==> src/rtl/seq_shift_unit.sv <==
// seq_shift_unit -- multi-cycle shift unit for the ALU.
//
// Purpose:
//   Accepts a WIDTH-bit operand and a shift amount on a start/ready handshake.
//   It then shifts the result register by one bit per clock until the amount
//   reaches zero, and pulses valid for one cycle. The result holds on Y until
//   the next accepted start.
//
// Ports:
//   clk    in   1      clock; all state changes on the rising edge
//   rst    in   1      synchronous, active-high reset (takes priority over start)
//   start  in   1      request; taken only while ready=1
//   A      in   WIDTH  operand, sampled on the accepting edge
//   shamt  in   SHW    shift amount, sampled on the accepting edge
//   dir    in   1      0 = left (toward MSB), 1 = right (toward LSB)
//   arith  in   1      right shifts: 1 = replicate MSB, 0 = zero fill
//   rot    in   1      (SEQ_SHIFT_ROTATE_EN only) 1 = rotate, overrides arith
//   ready  out  1      high in IDLE only
//   valid  out  1      one-cycle pulse, result on Y
//   Y      out  WIDTH  result register
//
// Build option:
//   SEQ_SHIFT_ROTATE_EN -- adds the rot input and rotate capability.

module seq_shift_unit #(
  parameter int WIDTH = 32,
  parameter int SHW   = 5
) (
  input  logic             clk,
  input  logic             rst,
  input  logic             start,
  input  logic [WIDTH-1:0] A,
  input  logic [SHW-1:0]   shamt,
  input  logic             dir,
  input  logic             arith,
`ifdef SEQ_SHIFT_ROTATE_EN
  input  logic             rot,
`endif
  output logic             ready,
  output logic             valid,
  output logic [WIDTH-1:0] Y
);

  typedef enum logic [1:0] {
    IDLE  = 2'd0,
    SHIFT = 2'd1,
    DONE  = 2'd2
  } state_e;

  state_e           state_q, state_d;
  logic [WIDTH-1:0] y_q, y_d;
  logic [SHW-1:0]   cnt_q, cnt_d;
  logic             dir_q, dir_d;
  logic             arith_q, arith_d;
`ifdef SEQ_SHIFT_ROTATE_EN
  logic             rot_q, rot_d;
`endif

  // One-bit step of the latched operation. Each step derives the bit that
  // enters at the vacated end.
  logic             fill_left, fill_right;
  logic [WIDTH-1:0] y_step;

  always_comb begin
`ifdef SEQ_SHIFT_ROTATE_EN
    fill_left  = rot_q ? y_q[WIDTH-1] : 1'b0;
    fill_right = rot_q ? y_q[0] : (arith_q & y_q[WIDTH-1]);
`else
    fill_left  = 1'b0;
    fill_right = arith_q & y_q[WIDTH-1];
`endif
    y_step = dir_q ? {fill_right, y_q[WIDTH-1:1]}
                   : {y_q[WIDTH-2:0], fill_left};
  end

  // Next-state and datapath control.
  always_comb begin
    // NOTE: every signal gets a default first, so no path leaves one
    // unassigned and infers a latch.
    state_d = state_q;
    y_d     = y_q;
    cnt_d   = cnt_q;
    dir_d   = dir_q;
    arith_d = arith_q;
`ifdef SEQ_SHIFT_ROTATE_EN
    rot_d   = rot_q;
`endif

    unique case (state_q)
      IDLE: begin
        if (start) begin
          y_d     = A;
          cnt_d   = shamt;
          dir_d   = dir;
          arith_d = arith;
`ifdef SEQ_SHIFT_ROTATE_EN
          rot_d   = rot;
`endif
          state_d = (shamt == '0) ? DONE : SHIFT;
        end
      end
      SHIFT: begin
        y_d   = y_step;
        // Leaving on cnt==1 means the counter stops at 0 and never wraps.
        cnt_d = cnt_q - 1'b1;
        if (cnt_q == SHW'(1)) state_d = DONE;
      end
      DONE:    state_d = IDLE;
      default: state_d = IDLE;
    endcase
  end

  always_ff @(posedge clk) begin
    // NOTE: state registers use non-blocking assignments only, so every flop
    // samples pre-edge values regardless of statement order.
    if (rst) begin
      state_q <= IDLE;
      y_q     <= '0;
      cnt_q   <= '0;
      dir_q   <= 1'b0;
      arith_q <= 1'b0;
`ifdef SEQ_SHIFT_ROTATE_EN
      rot_q   <= 1'b0;
`endif
    end else begin
      state_q <= state_d;
      y_q     <= y_d;
      cnt_q   <= cnt_d;
      dir_q   <= dir_d;
      arith_q <= arith_d;
`ifdef SEQ_SHIFT_ROTATE_EN
      rot_q   <= rot_d;
`endif
    end
  end

  assign ready = (state_q == IDLE);
  assign valid = (state_q == DONE);
  assign Y     = y_q;

endmodule

==> config.mk <==
export PLATFORM = asap7
export DESIGN_NAME = seq_shift_unit
export DESIGN_NICKNAME = d
export VERILOG_FILES = /design/src/rtl/seq_shift_unit.sv
export SDC_FILE = /design/constraint.sdc
export NUM_CORES = 1
export LEC_CHECK = 0
export BUFFER_PORTS_ARGS = -buffer_cell BUFx2_ASAP7_75t_R
export CORE_MARGIN = 2.5
export CORE_UTILIZATION = 42
export CORNER = TC
export DETAILED_ROUTE_END_ITERATION = 10
export HOLD_SLACK_MARGIN = 12.0
export PLACE_DENSITY = 0.67
export SLEW_MARGIN = 10
export SYNTH_ARGS = -nofsm -noshare
export SYNTH_HDL_FRONTEND = slang
export SYNTH_SLANG_ARGS = --single-unit
==> constraint.sdc <==
# times in ps, capacitances in fF
create_clock -name clk -period 362 [get_ports clk]
set_clock_uncertainty 15 [all_clocks]
set_input_delay 72.4 -clock clk [delete_from_list [all_inputs] [get_ports clk]]
set_output_delay 72.4 -clock clk [all_outputs]
set_load 2 [all_outputs]
* After elaboration in Yosys (flattened, before gate mapping) *
Index checks and enable logic that the tools add are counted.

cells by class
  $add $sub $neg = 1
  reductions and logical operators = 6
  muxes and demuxes = 9
  bitwise gates (word level) = 1
  equality and inequality tests = 5

operators by type and width
  cell                                                                count
  32-bit 2-to-1 mux                                                   2
  32-bit case mux with 2 select lines                                 1
  5-bit case mux with 2 select lines                                  1
  2-bit 2-to-1 mux                                                    3
  2-bit AND reduction                                                 3
  5-bit by 1-bit == test with 1-bit output, second input constant     1
  5-bit zero test                                                     1
  5-bit 2-to-1 mux                                                    1
  5-bit by 1-bit subtractor with 5-bit output, second input constant  1
  2-bit inequality test, second input constant                        2
  2-bit case mux with 2 select lines                                  1
  2-bit by 1-bit == test with 1-bit output, second input constant     1
  2-bit == test, second input constant                                1
  2-bit zero test                                                     1
  2-bit nonzero test                                                  1
  1-bit bitwise AND                                                   1

storage, ports and cells
  bits of input ports = 42
  register bits = 41

* Logic depth before layout (Yosys ltp) *
Gate-level depths: netlist (run 1).

  depth after elaboration = 4
  mapped depth = 6
  depth with buffers taken out = 4

* Least setup slack after synthesis (run 1) *
OpenSTA, ideal clock, no wires.

  path kind = reg-to-reg
  start = register state_q[1]
  end = register y_q[2] (netlist: Y[2])
  library setup time = 6.8 ps
  slack = 127.7 ps
  arrival time = 212.6 ps
  clock period less this slack = 234.3 ps
  buffers on the path = 2
  stages on the path, launching flop included = 7
  cell sequence = DFFHQNx1 BUFx12f INVx8 AO21x2 BUFx6f AO221x1 OA211x2

on the way
  cells in the longest elaborated chain, start to end = 3

RTL lines
  element                                                                      line  source
  start: declaration                                                           50    state_e state_q, state_d;
  start signal: assignment                                                     126   state_q <= state_d;
  2-bit by 1-bit == test with 1-bit output or 2-bit zero test (tied branches)  89    unique case (state_q)
  2-bit nonzero test (no line) or 2-bit inequality test (tied branches)        n/a
  2-bit AND reduction (no line)                                                n/a
  end signal: assignment                                                       127   y_q <= y_d;
  end: declaration                                                             51    logic [WIDTH-1:0] y_q, y_d;

Parallel ways exist; a longest one is shown, timed or not.
A chain may end at the register's enable or synchronous reset.

* Worst setup path after layout (run 1) *
  start = register state_q[0]
  end = output port ready

on the way
  cells in the longest elaborated chain, start to end = 1

RTL lines
  element           line  source
  2-bit zero test   137   assign ready = (state_q == IDLE);
  end: declaration  39    output logic ready,

No other way between the ends.

==> flow_summary.yaml, run 1 <==
clocking:
  cts_buffers: 5
  insertion_delay_ps: 56
  cts_max_level: 2
  cts.reportedPaths.clkPinSlew_ps: 38
  cts_sinks: 41
  postCtsSetupRepairBufs: 0
  clockRootBuffer: "BUFx2"
  cts_buffer_depth: 2
  cts.repair.resized: 0
  cts_tree: "built"
  cts_hold_buffers: 0
synth:
  synth_top_area_frac: 0.342
  syn_nets: 322
  postSynthAreaPerCell_um2: 0.125
  synth_area_leaders: "DFFHQNx1, OA211x2, AO221x1"
  post-synth-top-count-cell: "DFFHQNx1"
  yosysTopAreaCell: "DFFHQNx1"
  netlist-cell-type-count: 31
  async_flop_share: 0
  synth_common_cells: "DFFHQNx1, INVx1, AO21x1"
  syn_area_um2: 35.0
  ys_ff_latch: 41
  synthCells: 280
  synth-seq-area-share: 0.342
  synth_flop_cell: "DFFHQNx1"
  ys_warn_count: 1
die:
  ios: 76
  die_w_um: 14.1
  die_area_um2: 200
  fp.dieH_um: 14.1
  core_um2: 80.8
  rows: 33
  initial_core_util: 0.433
sta:
  fin_tns_setup_ps: 0
  tightest_slew_ps: 120
  setup_ws_ps: 44.3
  hold_viol_final: 0
  fmax_mhz: 3150
  rsz0062_at_grt: "no"
  setup_viol: 0
  drv_slew: 0
  slew_headroom: 0.626
  min_period_over_period: 0.878
  finalCriticalPeriod_ps: 318
cells_and_area:
  diodes: 0
  syn_to_final_growth_pct: 17.4
  fill_cells: 445
  nets: 383
  seqCellArea_um2: 12.0
  drive_above_1_share: 0.418
  design_area_um2: 41.1
  multi_input_area_um2: 18.6
route:
  first_iter_violations: 100
  vias: 2924
  ant_nets: 0
  firstDrtPassIters: 4
  drt-total-wl_um: 908
  vias_per_cell: 7.17
  wl_per_cell_um: 2.23
  drc: 0
place:
  placed_area_um2: 40.5
  hpwl_um: 682
  gp_congestion: 0.503
  port_buffers: 75
  place_ws_ps: 72.3
global_routing:
  grt-busiest-layer: "M2"
  gr-usage-all-layers: 0.0533
  use_m3: 0.0957
  grt_max_degree: 37
  gr-usage-m2: 0.116
  use_m4: 0.0303
  grt_first_pass_wirelength_um: 1380
  grt_overflow: 0
  grt_pass1_vias: 2666
pwr:
  totalPowerFinal_mw: 0.377
  p_leak_nw: 32.2
  irDropWorstVdd_mv: 2.03
  pwr_density_cell_nw_per_um2: 9190
run_status:
  status: "completed"
critical_path:
  r2r_slack_ps: 66
  worstPathMaxFanout: 36
  path_class: "reg -> out"
  cp.required_ps: 275
  worstSetupStartpointType: "flip-flop"
  end_kind: "primary output"
  crit_arrival_ps: 230
flow_run:
  drv_cap: 0
hold_path:
  min_path_type: "in -> reg"
==> power breakdown <==
group | total, mW | internal (mW) | switching [mW]
sequential | 0.172 | 0.157 | 0.0156
combinational | 0.137 | 0.0681 | 0.0691
clock | 0.0679 | 0.0229 | 0.0450
total | 0.377 | 0.248 | 0.130
==> worst max-delay path, cell delays in order, from the launching register on <==
cell,delay [ps]
DFFHQNx1,64
BUFx3,52
AND2x2,35
BUFx2,21
==> worst paths after layout <==
path,startpoint,cells past startpoint,end
worst max register to register,state_q[1],4,Y[6]
worst min-delay path,shamt[2],3,cnt_q[2]
worst min register to register,Y[5],1,Y[5]
worst max-delay path,state_q[0],3,ready
==> per-stage QoR <==
step	utilization	hold WS, ps	std cells
global placement	0.501	49.1	400
finish	0.508	21.1	408
global route	0.508	18.9	408
detailed placement	0.501	48.8	400
CTS	0.508	20.4	408
floorplan	-	46.9	280
==> layout make-up <==
cell class,count,area share
Clock inverter,1,0.00177
Timing Repair Buffer,80,0.147
Inverter,41,0.0461
Multi-Input combinational cell,172,0.454
Sequential cell,41,0.291
Clock buffer,7,0.0135
Tap cell,66,0.0468
==> kinds of logic after synthesis <==
family,Yosys count,share of synthesized area
buf+inv,67,0.125
compound gates,115,0.388
flops,41,0.342
simple gates,57,0.145
==> state kept, by name (all words and copies together) (netlist names) <==
name	cells
Y	32
cnt_q	5
state_q	2
arith_q	1
dir_q	1
==> layout by cell type (no fill, tap or decap), types with 2 or more instances in the layout <==
cell,n
AND2x2,6
AO22x1,2
OAI21x1,2
OR2x2,2
NAND2x1,6
OR3x1,3
INVx1,40
AOI21x1,4
OA211x2,32
BUFx3,3
BUFx6f,2
BUFx2,81
AND3x1,4
AND4x2,2
AO221x2,6
AO221x1,24
AO32x1,3
DFFHQNx1,40
OA21x2,3
NOR2x1,32
AO21x1,34
==> metal layers <==
metal,vias up,share of wire,routed length (um)
M1,1130,-,-
M2,1529,0.38,347
M3,220,0.44,395
M4,45,0.13,115
M5,0,0.055,50
M6,0,0,0
M7,-,0,0
(Power assumes the default switching activity.)
==> run 2: changes to the inputs <==
clock period = 300 ps   (was 362 ps; I/O delays follow)
==> flow_summary.yaml, run 2 (synthesis gave the netlist of run 1 again) <==
clocking:
  cts_buffers: 5
  cts_max_level: 2
  cts_sinks: 41
  cts_tree: "built"
  cts_hold_buffers: 3
  cts.reportedPaths.clkPinSlew_ps: 38
  cts_buffer_depth: 2
  insertion_delay_ps: 55
  postCtsSetupRepairBufs: 0
  cts.repair.resized: 0
  clockRootBuffer: "BUFx2"
hold_path:
  min_path_type: "in -> reg"
  hold_path_startpoint: "arith"
cells_and_area:
  diodes: 0
  drive_above_1_share: 0.436
  multi_input_area_um2: 18.6
  layout_common_cells: "BUFx2, DFFHQNx1, INVx1"
  layout_commonest_cell: "BUFx2"
  fill_cells: 477
  seqCellArea_um2: 12.0
  syn_to_final_growth_pct: 20.7
  nets: 394
  largest_reg_flops: 32
flow_run:
  drv_cap: 0
pwr:
  irDropWorstVdd_mv: 2.54
  p_leak_nw: 33.8
  pwr_density_cell_nw_per_um2: 11300
route:
  firstDrtPassIters: 4
  m3_length_um: 393
  vias: 2939
  wl_m2_um: 348
  ant_nets: 0
  vias_per_cell: 7.01
  wl_per_cell_um: 2.18
  wl_m4_um: 121
  drt-total-wl_um: 913
  first_iter_violations: 97
  drc: 0
die:
  fp.dieH_um: 14.1
  rows: 33
  core_um2: 80.8
  initial_core_util: 0.433
  ios: 76
  die_w_um: 14.1
  die_area_um2: 200
critical_path:
  slowest_delay_ps: 97
  path_class: "reg -> out"
  r2r-start: "state_q[1]"
  crit_chain: "INVx8 -> AND2x2 -> BUFx2"
  cp-startpoint: "state_q[1]"
  slowest_stage: "DFFHQNx1"
  cp.required_ps: 225
  crit_arrival_ps: 214
  worstPathMaxFanout: 8
  worstSetupStartpointType: "flip-flop"
  cp_top_family: "flip-flops"
  end_kind: "primary output"
  crit_buf_inv: 2
global_routing:
  grt_max_degree: 32
  gr-usage-all-layers: 0.0543
  grt_pass1_vias: 2699
  grt_first_pass_wirelength_um: 1410
  grt_overflow: 0
sta:
  fmax_mhz: 3460
  rsz0062_at_grt: "no"
  fin_tns_setup_ps: 0
  min_period_over_period: 0.963
  drv_slew: 0
  tightest_slew_ps: 111
  hold_ws_ps: 16.1
  hold_viol_final: 0
  setup_viol: 0
  slew_headroom: 0.654
  finalCriticalPeriod_ps: 289
run_status:
  status: "completed"
place:
  hpwl_um: 700
  port_buffers: 75
  gp_congestion: 0.516
==> run 2: cell types whose count changed in the layout (fill, tap and decap cells not counted), sizes merged <==
cell	change
BUF	+12
INV	-1
==> run 2: path summary, 6_finish.rpt <==
path,end,slack (ps),depth (start not counted)
worst max register to register,Y[9],21,3
worst min-delay path,arith_q,16,2
worst min register to register,Y[5],47,1
worst max-delay path,valid,11,3
==> run 2: power by group <==
part / switching (mW) / leakage (nW) / internal, mW
clock network: 0.0544 / 0.921 / 0.0430
logic: 0.0852 / 23.6 / 0.0867
registers: 0.0180 / 9.35 / 0.189
total: 0.158 / 33.8 / 0.319
==> run 2: through the flow <==
| stage | area (um2) | util | setup WS [ps] | instances | power, mW |
|---|---|---|---|---|---|
| 5_1_grt | 42.2 | 0.523 | 0.727 | 419 | 0.494 |
| 4_1_cts | 42.2 | 0.523 | 8.86 | 419 | 0.480 |
| 2_1_floorplan | 35.0 | - | 65.7 | 280 | 0.348 |
| 3_3_place_gp | 41.2 | 0.510 | 25.7 | 408 | 0.387 |
| 3_5_place_dp | 41.2 | 0.510 | 25.1 | 408 | 0.386 |
| 6_report | 42.2 | 0.523 | 11.1 | 419 | 0.477 |
==> run 2: cell type report <==
class | count | area share
flip-flops and latches | 41 | 0.283
repair buffers | 91 | 0.166
multi-input cells | 172 | 0.441
inverters | 41 | 0.0449
well taps | 66 | 0.0456
clock buffers | 8 | 0.0190
==> run 2: routing by layer <==
layer / track usage / vias to the layer above / part of all wire
M4: 0.0275 / 41 / 0.13
M3: 0.0994 / 230 / 0.43
M6: 0 / 0 / 0
M7: 0 / - / 0
M1: - / 1152 / -
M2: 0.121 / 1516 / 0.38
M5: 0.0176 / 0 / 0.054
